--- src/rtl/pipe_stage_buffer.sv ---
// rtl/pipe_stage_buffer.sv - two-entry skid pipeline stage register with flush, freeze and stall counter
module pipe_stage_buffer #(
  parameter int DATA_W   = 32,
  parameter int CTRL_W   = 16,
  parameter int CLR_DATA = 1
) (
  input  logic              clk,
  input  logic              rst,
  input  logic              cpu_en,
  input  logic              flush,
  input  logic              in_valid,
  output logic              in_ready,
  input  logic [DATA_W-1:0] in_data,
  input  logic [CTRL_W-1:0] in_ctrl,
  output logic              out_valid,
  input  logic              out_ready,
  output logic [DATA_W-1:0] out_data,
  output logic [CTRL_W-1:0] out_ctrl,
  output logic [15:0]       stall_cnt
);

  typedef enum logic [1:0] {
    ST_EMPTY = 2'd0,
    ST_ONE   = 2'd1,
    ST_FULL  = 2'd2
  } state_t;

  state_t r_state;
  state_t w_state_nxt;

  // MAIN is the head entry seen downstream; SKID catches the entry that
  // arrives while the head is blocked.
  logic [DATA_W-1:0] r_main_data;
  logic [CTRL_W-1:0] r_main_ctrl;
  logic [DATA_W-1:0] r_skid_data;
  logic [CTRL_W-1:0] r_skid_ctrl;
  logic [DATA_W-1:0] w_main_data_nxt;
  logic [CTRL_W-1:0] w_main_ctrl_nxt;
  logic [DATA_W-1:0] w_skid_data_nxt;
  logic [CTRL_W-1:0] w_skid_ctrl_nxt;

  logic [15:0] r_stall_cnt;

  logic w_in_ready;
  logic w_out_valid;
  logic w_in_fire;
  logic w_out_fire;
  logic w_clr_data;

  // Handshake signals depend only on cpu_en and registered state.
  assign w_in_ready  = cpu_en & (r_state != ST_FULL);
  assign w_out_valid = cpu_en & (r_state != ST_EMPTY);
  assign w_in_fire   = in_valid & w_in_ready;
  assign w_out_fire  = w_out_valid & out_ready;
  assign w_clr_data  = (CLR_DATA != 0);

  assign in_ready  = w_in_ready;
  assign out_valid = w_out_valid;
  assign out_data  = r_main_data;
  // A bubble must never carry live control bits downstream.
  assign out_ctrl  = w_out_valid ? r_main_ctrl : {CTRL_W{1'b0}};
  assign stall_cnt = r_stall_cnt;

  // Next-state and entry-storage decode: flush beats freeze beats handshake.
  always_comb begin
    w_state_nxt     = r_state;
    w_main_data_nxt = r_main_data;
    w_main_ctrl_nxt = r_main_ctrl;
    w_skid_data_nxt = r_skid_data;
    w_skid_ctrl_nxt = r_skid_ctrl;

    if (flush) begin
      w_state_nxt     = ST_EMPTY;
      w_main_ctrl_nxt = {CTRL_W{1'b0}};
      w_skid_ctrl_nxt = {CTRL_W{1'b0}};
      if (w_clr_data) begin
        w_main_data_nxt = {DATA_W{1'b0}};
        w_skid_data_nxt = {DATA_W{1'b0}};
      end
    end else if (cpu_en) begin
      case (r_state)
        ST_EMPTY: begin
          if (w_in_fire) begin
            w_state_nxt     = ST_ONE;
            w_main_data_nxt = in_data;
            w_main_ctrl_nxt = in_ctrl;
          end
        end
        ST_ONE: begin
          if (w_in_fire && w_out_fire) begin
            w_main_data_nxt = in_data;
            w_main_ctrl_nxt = in_ctrl;
          end else if (w_in_fire) begin
            w_state_nxt     = ST_FULL;
            w_skid_data_nxt = in_data;
            w_skid_ctrl_nxt = in_ctrl;
          end else if (w_out_fire) begin
            w_state_nxt     = ST_EMPTY;
            w_main_ctrl_nxt = {CTRL_W{1'b0}};
            if (w_clr_data) begin
              w_main_data_nxt = {DATA_W{1'b0}};
            end
          end
        end
        ST_FULL: begin
          if (w_out_fire) begin
            w_state_nxt     = ST_ONE;
            w_main_data_nxt = r_skid_data;
            w_main_ctrl_nxt = r_skid_ctrl;
            w_skid_data_nxt = {DATA_W{1'b0}};
            w_skid_ctrl_nxt = {CTRL_W{1'b0}};
          end
        end
        default: begin
          w_state_nxt = ST_EMPTY;
        end
      endcase
    end
  end

  // State and entry registers; reset clears both entries regardless of CLR_DATA.
  always_ff @(posedge clk) begin
    if (rst) begin
      r_state     <= ST_EMPTY;
      r_main_data <= {DATA_W{1'b0}};
      r_main_ctrl <= {CTRL_W{1'b0}};
      r_skid_data <= {DATA_W{1'b0}};
      r_skid_ctrl <= {CTRL_W{1'b0}};
    end else begin
      r_state     <= w_state_nxt;
      r_main_data <= w_main_data_nxt;
      r_main_ctrl <= w_main_ctrl_nxt;
      r_skid_data <= w_skid_data_nxt;
      r_skid_ctrl <= w_skid_ctrl_nxt;
    end
  end

  // Saturating count of cycles where the head is offered but not taken.
  always_ff @(posedge clk) begin
    if (rst) begin
      r_stall_cnt <= 16'h0000;
    end else if (w_out_valid && !out_ready && (r_stall_cnt != 16'hFFFF)) begin
      r_stall_cnt <= r_stall_cnt + 16'h0001;
    end
  end

endmodule

--- config.mk ---
export PLATFORM = ihp-sg13g2
export DESIGN_NAME = pipe_stage_buffer
export DESIGN_NICKNAME = d
export VERILOG_FILES = /design/src/rtl/pipe_stage_buffer.sv
export SDC_FILE = /design/constraint.sdc
export NUM_CORES = 1
export LEC_CHECK = 0
export BUFFER_PORTS_ARGS = -buffer_cell sg13g2_buf_2
export CORE_ASPECT_RATIO = 0.7
export CORE_UTILIZATION = 55
export DETAILED_ROUTE_END_ITERATION = 8
export GPL_TIMING_DRIVEN = 0
export HOLD_SLACK_MARGIN = 0.1
export MAX_ROUTING_LAYER = Metal4
export PLACE_DENSITY = 0.81
export SYNTH_ARGS = -nofsm -noshare
export SYNTH_HDL_FRONTEND = slang
export SYNTH_SLANG_ARGS = --single-unit
--- constraint.sdc ---
create_clock -name clk -period 1.2 [get_ports clk]
set_input_delay 0 -clock clk [delete_from_list [all_inputs] [get_ports clk]]
set_output_delay 0 -clock clk [all_outputs]
set_load 0.01 [all_outputs]
==> results.md, run 1 <==
- Peak Freq: a little over 0.7 GHz
- Most common cell after layout, fill and taps aside: buf_2
- DR iter-0 viols: 1263
- MaxCap Viol Count: 0
- Final nets: 1064
- Crit share post-route: 1.18
- Compound-Gate Fraction of Synth Area: 0.194
- Seq/Total Area, Yosys: 0.552
- FILL cells: 315
- Row count: 29
- Total power per unit cell area: between 700 and 800 nW/um^2
- Library cells used by synthesis: 29
- Syn Area/Cell: 17.4 um^2
- Hold Path Class: input port to flip-flop
- Critical Path AT: 1620 ps
- Vias: 7358
- CTS Buf Count: between 40 and 50
- Skew-Pair Late Insertion Delay: 380 ps
- CTS HTree Levels: 5
- Leakage: 295 nW
- Post-synthesis instance total: 580
- Sw Ratio: 0.192
- Die Area: 29300 um^2
- Status: finished with violations
- Warnings from Yosys: 1
- Combinational Power Share: 0.070
- Die Wd: 197 um
- DRC viols: 0
- Net Switching: about 2.3 mW
- Slowest CP cell: dfrbpq_2
- Vias in the first global route: 6211
- Area grow syn2layout: 64.8%
- WHS Path Cells: 4
- CP Launch Type: flip-flop
- Die Y: 148 um
- Metal4 Wirelength: 7.15 mm
- Initial antenna violation count: 0
- Tapcells: 0
- Critical Path RT: 1400 ps
- Worst R2R Path Depth: 9
- Core Area: 17700 um^2
- Number of I/O pins: 120
- Port Buffers: 116
- Final hold slack: 180 ps
- Peak supply drop: between 8000 and 9000 uV
- Final Power: between 10 and 15 mW
- Combinational family with the most area after synthesis: compound AO/OA/AOI/OAI gates
- Setup Skew: roughly 9.6 ps
- Largest net degree at the start of global routing: 17
- Metal3 routed WL: 15.8 mm
- Post-synth design cell area: 10100 um^2
- Final hold vios: 0
- CTS Root Cell: buf_8
- Final Critical Period: 1410 ps
- Routed WL: 41.4 mm
- Post-DP HPWL: 17.7 mm
- Drt wl/cell: a little over 40 um
- Layout cell share with drive strength beyond 1: 0.294
- Post-synthesis mux area share: 0.00538
- CTS tree: built
- Via density: 7.20
- First-pass GRT wire length: 46.1 mm
- Max-fanout violation count: 1
- RSZ-0062 raised after global routing: true
- Max-Slew Margin vs Limit: 0.895
- Remaining Overflow, GRT: 0
- Clock group share of total power: 0.489
- Post-route ant nets: 0
- Final Wtd Congestion: 0.656
- Cell mode on critical path: buf_16
- Critical path fanouts, max: 6
- Failing checks: max-fanout violations, negative setup slack
- WS Path Type: flip-flop to flip-flop
- Clock sinks: 114
- Sequential power share: 0.441
- Clk slew on worst S/H paths: 30 ps
- Setup crit end kind: flip-flop
- Simple-Gate Fraction of Synth Area: 0.144
- Cell internal pwr: 9.63 mW
- Max-slew violation count: 0
- Slowest stage delay, CP: between 200 and 250 ps
- Xor and xnor fraction of the mapped netlist area: 0
- Ant. Diodes: 0
- Crit-path cells: mux2_1 -> a22oi_1 -> nor2_2 -> buf_8 -> buf_16 -> buf_16 -> buf_16 -> buf_4 -> a221oi_1
- Setup violations, final: 127
- First-pass detailed-route iteration total: 5
- Clk buf depth: 3
- Final WS setup: -214 ps
- GRT Util Overall: 0.193
- Most frequent cells in the layout: 137 x buf_2, 114 x tiehi, 108 x dfrbpq_1, 72 x buf_8, 71 x inv_1
- WL Metal2: 18.5 mm
- Initial Util: 0.570
- Post-synthesis register bit count: 114
- Least-Margin Pin Slew: 262 ps
## power by group through the flow
stage | combinational, mW | sequential, mW | clock, mW
finish | 0.837 | 5.26 | 5.83
global route | 0.864 | 5.26 | 5.97
floorplan | 0.226 | 5.29 | 0
CTS | 0.618 | 5.25 | 5.58
global placement | 0.388 | 5.29 | 0
detailed placement | 0.422 | 5.29 | 0
## flip-flops by register name (all words and copies together) (netlist names)
name         flops
out_data        32
r_skid_data     32
r_main_ctrl     16
r_skid_ctrl     16
stall_cnt       16
r_state          2
## logic make-up (layout without fill, tap and decap cells)
group,count (synthesis),in the layout
and+or+nand+nor,172,172
AOI/OAI and AO/OA,175,175
muxes,3,3
other,1,114
buffers and inverters,115,444
DFF,114,114
## critical path: cells and delay by family, from the launching register on
| kind | cells | cell delay (ps) |
|---|---|---|
| AND/OR/NAND/NOR | 1 | 80 |
| flip-flops | 1 | 220 |
| multiplexers | 1 | 210 |
| AO/OA/AOI/OAI | 2 | 340 |
| buffers and inverters | 5 | 400 |
## routing by layer
layer	share of wire	global-route usage	vias up
Metal5	0	-	-
Metal4	0.17	0.0163	0
Metal3	0.38	0.196	953
Metal2	0.45	0.367	3510
Metal1	-	-	2895
## repair_timing
item	4_1_cts	5_1_grt
setup endpoints to repair	115	123
pin swaps	22	40
hold buffers	54	0
setup buffers	32	38
endpoints found under the hold margin	108	0
resized for setup	111	93
## stage by stage
stage | setup WS (ps) | instances | util | cell area (um^2) | setup TNS, ps
after floorplan | 104 | 693 | - | 10900 | 0
after global placement | 30.6 | 809 | 0.676 | 12000 | 0
after detailed placement | -463 | 853 | 0.694 | 12300 | -19570
after CTS | -72.1 | 996 | 0.883 | 15700 | -1490
after global routing | -228 | 1022 | 0.940 | 16700 | -18130
final | -214 | 1022 | 0.940 | 16700 | -14750
## final cells by class
| class | instances | area (um^2) | area share |
|---|---|---|---|
| tie cells | 114 | 827 | 0.0496 |
| plain buffers | 48 | 933 | 0.0560 |
| clock buffers | 49 | 1500 | 0.0902 |
| multi-input cells | 350 | 3550 | 0.213 |
| clock inverters | 14 | 76.2 | 0.00457 |
| inverters | 58 | 328 | 0.0197 |
| repair buffers | 275 | 3850 | 0.231 |
| flip-flops and latches | 114 | 5600 | 0.336 |
## cell usage after synthesis, drive strengths merged
cell type | instances | share of area
o21ai | 60 | 0.054
nor2b | 6 | 0.0065
and2 | 20 | 0.018
or3 | 1 | 0.0013
inv | 58 | 0.031
or2 | 2 | 0.0018
and3 | 3 | 0.0038
a221oi | 51 | 0.073
buf | 57 | 0.072
or4 | 2 | 0.0029
nor3 | 12 | 0.014
and4 | 2 | 0.0029
nand4 | 4 | 0.0043
nor4 | 1 | 0.0022
nand2 | 56 | 0.040
tiehi | 1 | 0.00072
nand3 | 7 | 0.0063
nor2 | 56 | 0.041
a22oi | 50 | 0.054
a21oi | 14 | 0.013
dfrbpq | 114 | 0.55
mux2 | 3 | 0.0054
## path summary, 6_finish.rpt
check                  start               to  slack, ps
max reg2reg       r_state[1]     out_data[11]       -210
max               r_state[1]     out_data[11]       -210
min              in_data[25]  r_skid_data[25]        180
min reg2reg  r_skid_data[22]  r_skid_data[22]        310
(Power assumes the default switching activity.)
==> run 2: changes to the inputs <==
RECOVER_POWER = 25   (was default)
==> run 2 against run 1 <==
The flow still finishes with violations (max-fanout violations, negative setup slack); wire length down 0.30%; sequential power barely moved; combinational power is 0.5% lower; fmax hardly changed; critical path depth did not move; design area decreased by 0.16%; sequential share of layout area rose by 0.055 points; clock-buffer cell count is the same; cell count unchanged; register-to-register slack hardly changed; sequential cell count unchanged; via count is 0.15% higher; highest routed layer unchanged.
==> results.md, run 2 (synthesis results as in run 1) <==
- Status: finished with violations
- Failing checks: max-fanout violations, negative setup slack
- Critical Path RT: between 1000 and 1500 ps
- GRT Util Overall: 0.193
- Clock group share of total power: 0.489
- DRC viols: 0
- Max-fanout violation count: 1
- Metal3 routed WL: roughly 16 mm
- Initial Util: 0.570
- Max-Slew Margin vs Limit: 0.897
- First-pass GRT wire length: 46.1 mm
- Leakage: 294 nW
- Sequential power share: 0.441
- DR iter-0 viols: 1118
- First-pass detailed-route iteration total: 5
- Layout Utilization: 0.938
- Peak Freq: slightly above 0.7 GHz
- Final Critical Period: around 1400 ps
- Skew-Pair Late Insertion Delay: between 300 and 400 ps
- Die Y: 148 um
- Vias: around 7400
- Final WS setup: -215 ps
- CP top delay family: buffers and inverters
- Post-DP HPWL: between 15 and 20 mm
- Ant. Diodes: 0
- Most frequent cells in the layout: 122 x buf_2, 114 x tiehi, 108 x dfrbpq_1, 72 x buf_8, 72 x buf_1
- CTS Root Cell: buf_8
- Total negative slack: -14740 ps
- Slowest CP cell: dfrbpq_2
- RSZ-0062 raised after global routing: true
- Area grow syn2layout: 64.6%
- Remaining Overflow, GRT: 0
- Hold_sp: in_data[25]
- Net Switching: between 2 and 2.5 mW
- CP Launch Type: flip-flop
- Slowest stage delay, CP: 220 ps
- MaxCap Viol Count: 0
- FF-to-FF End: out_data[11]
- Cell internal pwr: 9.63 mW
- Hold Path Class: input port to flip-flop
- Die Area: 29300 um^2
- Clock sinks: 114
- Setup violations, final: 125
- Max-slew violation count: 0
- Critical Path AT: between 1500 and 2000 ps
- CTS HTree Levels: 5
- Layout cell share with drive strength beyond 1: 0.279
- Worst R2R Path Depth: 9
- WHS Path Cells: 4
- Peak supply drop: 8480 uV
- Initial antenna violation count: 0
- Port Buffers: 116
- Row count: 29
- Tapcells: 0
- Critical R2R Launch: r_state[1]
- Clk slew on worst S/H paths: 30 ps
- Combinational Power Share: 0.070
- Die Wd: 197 um
- Final nets: 1064
- Most common cell after layout, fill and taps aside: buf_2
- Post-route ant nets: 0
- Register area: 5600 um^2
- Cell mode on critical path: buf_16
- Routed WL: 41.3 mm
- WL Metal2: around 18 mm
- Multi-input logic area: between 3000 and 4000 um^2
- Via density: 7.21
- Largest net degree at the start of global routing: 17
- Number of I/O pins: 120
- WS Path Type: flip-flop to flip-flop
- CTS Buf Count: 49
- Hold path endpoint: r_skid_data[25]
- Total power per unit cell area: 716 nW/um^2
- Metal4 Wirelength: ~7.5 mm
- Drt wl/cell: 40.4 um
- CP bufs+invs: 5
- Core Area: 17700 um^2
- Setup Skew: 9.12 ps
- Crit-path cells: mux2_1 -> a22oi_1 -> nor2_2 -> buf_8 -> buf_16 -> buf_16 -> buf_16 -> buf_4 -> a221oi_1
- Vias in the first global route: 6211
- FILL cells: 328
- CTS tree: built
- Final hold vios: 0
- Least-Margin Pin Slew: 259 ps
- Critical path fanouts, max: 6
- Clk buf depth: 3
- Crit share post-route: 1.18
- Sw Ratio: 0.192
- R2r setup slk: -210 ps
- Final hold slack: 181 ps
- Setup crit end kind: flip-flop
- Final Wtd Congestion: 0.656
[run 2: cell count changes in the layout (fill, tap and decap cells not counted)]
| cell | before | now |
|---|---|---|
| buf_1 | 57 | 72 |
| buf_2 | 137 | 122 |
[run 2: power groups by stage]
| stage | registers, mW | clock network, mW | logic, mW |
|---|---|---|---|
| detailed placement | 5.29 | 0 | 0.422 |
| CTS | 5.25 | 5.58 | 0.618 |
| floorplan | 5.29 | 0 | 0.226 |
| global route | 5.26 | 5.97 | 0.861 |
| global placement | 5.29 | 0 | 0.388 |
| finish | 5.26 | 5.82 | 0.833 |
[run 2: routing by layer]
layer	track usage	share of wire	vias up
Metal5	-	0	-
Metal1	-	-	2895
Metal3	0.196	0.38	963
Metal2	0.367	0.44	3511
Metal4	0.0163	0.18	0
[run 2: metrics by stage]
stage	setup slack [ps]	instance area (um^2)	std cells	power, mW
floorplan	104	10900	693	5.52
global placement	30.6	12000	809	5.68
detailed placement	-463	12300	853	5.71
CTS	-72.1	15700	996	11.5
global route	-229	16600	1022	12.1
finish	-215	16600	1022	11.9
[run 2: final cells by class]
class | instances | share of cell area
buffer | 48 | 0.0560
clock buffer | 49 | 0.0904
clock inverter | 14 | 0.00458
inverter | 58 | 0.0197
multi-input combinational | 350 | 0.214
sequential | 114 | 0.336
tie | 114 | 0.0497
timing repair buffer | 275 | 0.230
[run 2: worst max path at each step]
| stage | cells past startpoint | slack [ps] | from | end |
|---|---|---|---|---|
| after CTS | 8 | -70 | r_state[1] | out_ctrl[12] |
| after global routing | 8 | -230 | r_state[0] | out_data[2] |
| final | 9 | -210 | r_state[1] | out_data[11] |
| after floorplan | 6 | 100 | stall_cnt[2] | stall_cnt[10] |
| after detailed placement | 9 | -460 | r_state[0] | out_data[11] |
| after global placement | 7 | 30 | r_state[0] | r_skid_data[11] |
[run 2: timing repair]
action,CTS,global route
setup buffers,32,38
pin swaps,22,40
hold endpoints to repair,108,0
gates resized for setup,111,93
hold buffers,54,0
setup endpoints to repair,115,123
[run 2: tightest hold or removal path, cell delays in order]
cell,delay (ps)
dlygate4sd3_1,360
buf_2,80
nand2_1,30
o21ai_1,40
==> run 3: changes to the inputs <==
ABC_AREA = 1   (was default)
PLACE_DENSITY = 0.82   (was 0.81)
==> run 3 against run 2 <==
The flow now stops in 4_1_cts; area after synthesis decreased by 4.6%; synthesized cell count decreased by 5.2%.
==> results.md, run 3 <==
- Post-synthesis instance total: 550
- Count leader, synth: nor2_1
- Ys flop type: dfrbpq_1
- Row count: 28
- CTS Buf Count: just under 50
- Setup Buffers After CTS: 145
- CTS HTree Levels: 5
- Post-synth design cell area: 9640 um^2
- Die Y: roughly 150 um
- First Err: [ERROR DPL-0038] Utilization greater than 100%, impossible to legalize
- Top cells by area, synth: dfrbpq_1 58%, nor2_1 8.7%, a221oi_1 7.2%
- Seq/Total Area, Yosys: 0.579
- Number of I/O pins: 120
- Post-CTS sizing: 176
- Syn Area/Cell: 17.5 um^2
- Port Buffers: 118
- Post-DP HPWL: 17.4 mm
- Hold buffer count at cts: 53
- Synth cell count leaders: 116 x nor2_1, 114 x dfrbpq_1, 54 x o21ai_1
- Initial Util: 0.577
- Post-synthesis register bit count: 114
- Synth area leader: dfrbpq_1
- Clock sinks: 114
- Warnings from Yosys: 1
- Die Wd: between 150 and 200 um
- Clk buf depth: 3
- Top cell type's share of synthesized area: 0.579
- Failed at: 4_1_cts
- Status: stopped before the end
- Final Wtd Congestion: 0.617
- CTS Root Cell: buf_8
- Library cells used by synthesis: 23
==> run 3: logic make-up after synthesis <==
kind of cell    count (synthesis)  synth area share
compound gates                161             0.188
xor+xnor                       11            0.0166
buf+inv                        67            0.0533
flops                         114             0.579
other cells                     1          0.000753
simple gates                  196             0.163
==> run 3: stage by stage <==
step	hold WS, ps	cell area, um^2	util	setup slack [ps]	std cells
2_1_floorplan	99.4	10800	-	-434	663
3_3_place_gp	155	11900	0.709	-632	781
3_5_place_dp	163	12200	0.729	-991	827
==> run 4: changes to the inputs <==
CORE_ASPECT_RATIO = default   (was 0.7)
CORE_UTILIZATION = 40   (was 55)
HOLD_SLACK_MARGIN = default   (was 0.1)
MAX_ROUTING_LAYER = default   (was Metal4)
PLACE_DENSITY = default   (was 0.82)
PLACE_DENSITY_LB_ADDON = 0.15   (was default)
==> run 4 against run 3 <==
The flow now finishes, with violations (max-fanout violations, negative setup slack); synthesized cell count is the same; area after synthesis is the same.
==> results.md, run 4 <==
- Remaining Overflow, GRT: 0
- CTS tree: built
- Port Buffers: 118
- Row count: 40
- CTS Buf Count: 49
- Max-fanout violation count: 1
- Hold Path Class: input port to flip-flop
- CP Launch Type: flip-flop
- Final nets: 1038
- Leakage: 587 nW
- CTS HTree Levels: 5
- Initial Util: 0.413
- Die Wd: 190 um
- CP bufs+invs: 8
- DRC viols: 0
- Dpl cells: slightly above 800
- Post-DP HPWL: 18.1 mm
- Post-route ant nets: 0
- Seq/Total Area, Yosys: 0.579
- Area after DPL: 12200 um^2
- CTS Root Cell: buf_8
- Synth cell count leaders: 116 x nor2_1, 114 x dfrbpq_1, 54 x o21ai_1
- Status: finished with violations
- Total power per unit cell area: 697 nW/um^2
- Tapcells: 0
- Post-Layout Cell Count: 996
- Most common cell after layout, fill and taps aside: buf_2
- Critical path fanouts, max: 8
- Post-synthesis instance total: 550
- Ys flop type: dfrbpq_1
- CP top delay family: buffers and inverters
- Number of I/O pins: 120
- Clock group share of total power: 0.473
- Top cell type's share of synthesized area: 0.579
- Post-synthesis register bit count: 114
- Sequential power share: 0.450
- Final hold vios: 0
- Cell internal pwr: 9.74 mW
- WS Path Type: flip-flop to flip-flop
- Count leader, synth: nor2_1
- Area grow syn2layout: 74.5%
- Worst R2R Path Depth: 14
- Critical Path RT: 1440 ps
- Most frequent cells in the layout: 121 x buf_2, 114 x tiehi, 110 x nor2_1, 108 x dfrbpq_1, 72 x buf_1
- Vias: around 5500
- Critical Path AT: around 1800 ps
- Synth area leader: dfrbpq_1
- Die Area: 36200 um^2
- Ant. Diodes: 0
- Post-Layout Inst Area: 16800 um^2
- Core Area: 23400 um^2
- Post-synth design cell area: 9640 um^2
- Levels on crit path: 14
- Syn Area/Cell: 17.5 um^2
- Peak supply drop: 13300 uV
- Drt wl/cell: 26.7 um
- Die Y: 190 um
- Largest net degree at the start of global routing: 17
- Final WS setup: -377 ps
- Failing checks: max-fanout violations, negative setup slack
- Setup crit end kind: flip-flop
- Max-slew violation count: 0
- First-pass detailed-route iteration total: 5
- Final Wtd Congestion: 0.500
- Least-Margin Pin Slew: 228 ps
- Skew-Pair Late Insertion Delay: 370 ps
- Warnings from Yosys: 1
- RSZ-0062 raised after global routing: true
- Clk slew on worst S/H paths: 20 ps
- DR iter-0 viols: 352
- Via density: 5.57
- Vias in the first global route: 5801
- Initial antenna violation count: 0
- MaxCap Viol Count: 0
- Routed WL: about 27 mm
- Setup Skew: 4.44 ps
- Final Critical Period: 1580 ps
- Crit share post-route: 1.31
- Crit-path cells: buf_8 -> inv_8 -> a21oi_2 -> nand2_2 -> buf_1 -> o21ai_1 -> nand2_2 -> buf_1 -> buf_2 -> buf_8 -> buf_16 -> buf_16 -> a221oi_1 -> nor2_1
- Clk buf depth: 3
- Top cells by area, synth: dfrbpq_1 58%, nor2_1 8.7%, a221oi_1 7.2%
- Library cells used by synthesis: 23
- Slowest stage delay, CP: 210 ps
- First-pass GRT wire length: 40.3 mm
- Sw Ratio: 0.169
- Setup violations, final: 122
- Net Switching: 1.98 mW
- Peak Freq: approximately 0.63 GHz
- Clock sinks: 114
- Layout cell share with drive strength beyond 1: 0.309
- Slowest CP cell: dfrbpq_2
- GRT Util Overall: 0.0974
- Max-Slew Margin vs Limit: 0.909
- WHS Path Cells: 5
- Combinational Power Share: 0.077
-- run 4: cell counts after synthesis --
No cell type changed its count.
-- run 4: cell type report --
| cell class | count | area, um^2 |
|---|---|---|
| sequential | 114 | 5600 |
| fill | 1009 | 6540 |
| clock inverter | 14 | 76.2 |
| multi-input combinational | 368 | 3670 |
| timing repair buffer | 276 | 4060 |
| buffer | 43 | 951 |
| inverter | 18 | 149 |
| clock buffer | 49 | 1500 |
| tie | 114 | 827 |
-- run 4: through the flow --
stage / hold slack, ps / util / power, mW / setup WS [ps] / setup TNS, ps
after global routing: 50.5 / 0.720 / 12.1 / -489 / -47080
after global placement: 154 / 0.507 / 5.76 / -648 / -35080
after CTS: 1.47 / 0.703 / 11.7 / -444 / -22240
final: 42.7 / 0.720 / 11.7 / -377 / -36090
after floorplan: 99.4 / - / 5.57 / -434 / -15970
after detailed placement: 155 / 0.522 / 5.80 / -1030 / -65100
-- run 4: tightest hold or removal path, stage by stage --
cell     delay, ps
buf_2           90
nor2_2         100
nand3_1         60
nand2_1         50
nor2_1          50
-- run 4: power by group through the flow --
stage	sequential [mW]	clock [mW]	combinational, mW
finish	5.27	5.55	0.908
floorplan	5.31	0	0.259
global placement	5.31	0	0.453
detailed placement	5.31	0	0.492
CTS	5.27	5.59	0.829
global route	5.28	5.83	0.969
-- run 4: final timing paths --
kind	from	endpoint	slack, ps
max	r_state[0]	r_main_ctrl[14]	-380
min	out_ready	stall_cnt[5]	40
max reg2reg	r_state[0]	r_main_ctrl[14]	-380
min reg2reg	r_skid_data[16]	r_skid_data[16]	310
-- run 4: repair_timing --
item | 4_1_cts | 5_1_grt
gates cloned | 0 | 0
hold buffers | 49 | 0
gates resized for setup | 167 | 61
setup buffers | 78 | 14
pin swaps | 52 | 64
setup endpoints to repair | 126 | 123
hold endpoints to repair | 104 | 0
-- run 4: logic make-up (layout without fill, tap and decap cells) --
family / Yosys count / in the layout / share of synthesized area
compound gates: 161 / 161 / 0.188
buf+inv: 67 / 400 / 0.0533
other cells: 1 / 114 / 0.000753
xor+xnor: 11 / 11 / 0.0166
flops: 114 / 114 / 0.579
simple gates: 196 / 196 / 0.163
-- run 4: per-layer routing --
metal	wire [um]	part of all wire	up-vias	GRT usage
Metal1	-	-	2835	-
Metal2	14800	0.55	2556	0.253
Metal3	11000	0.41	150	0.148
Metal4	852	0.032	2	0.000493
Metal5	15	0.00056	-	0
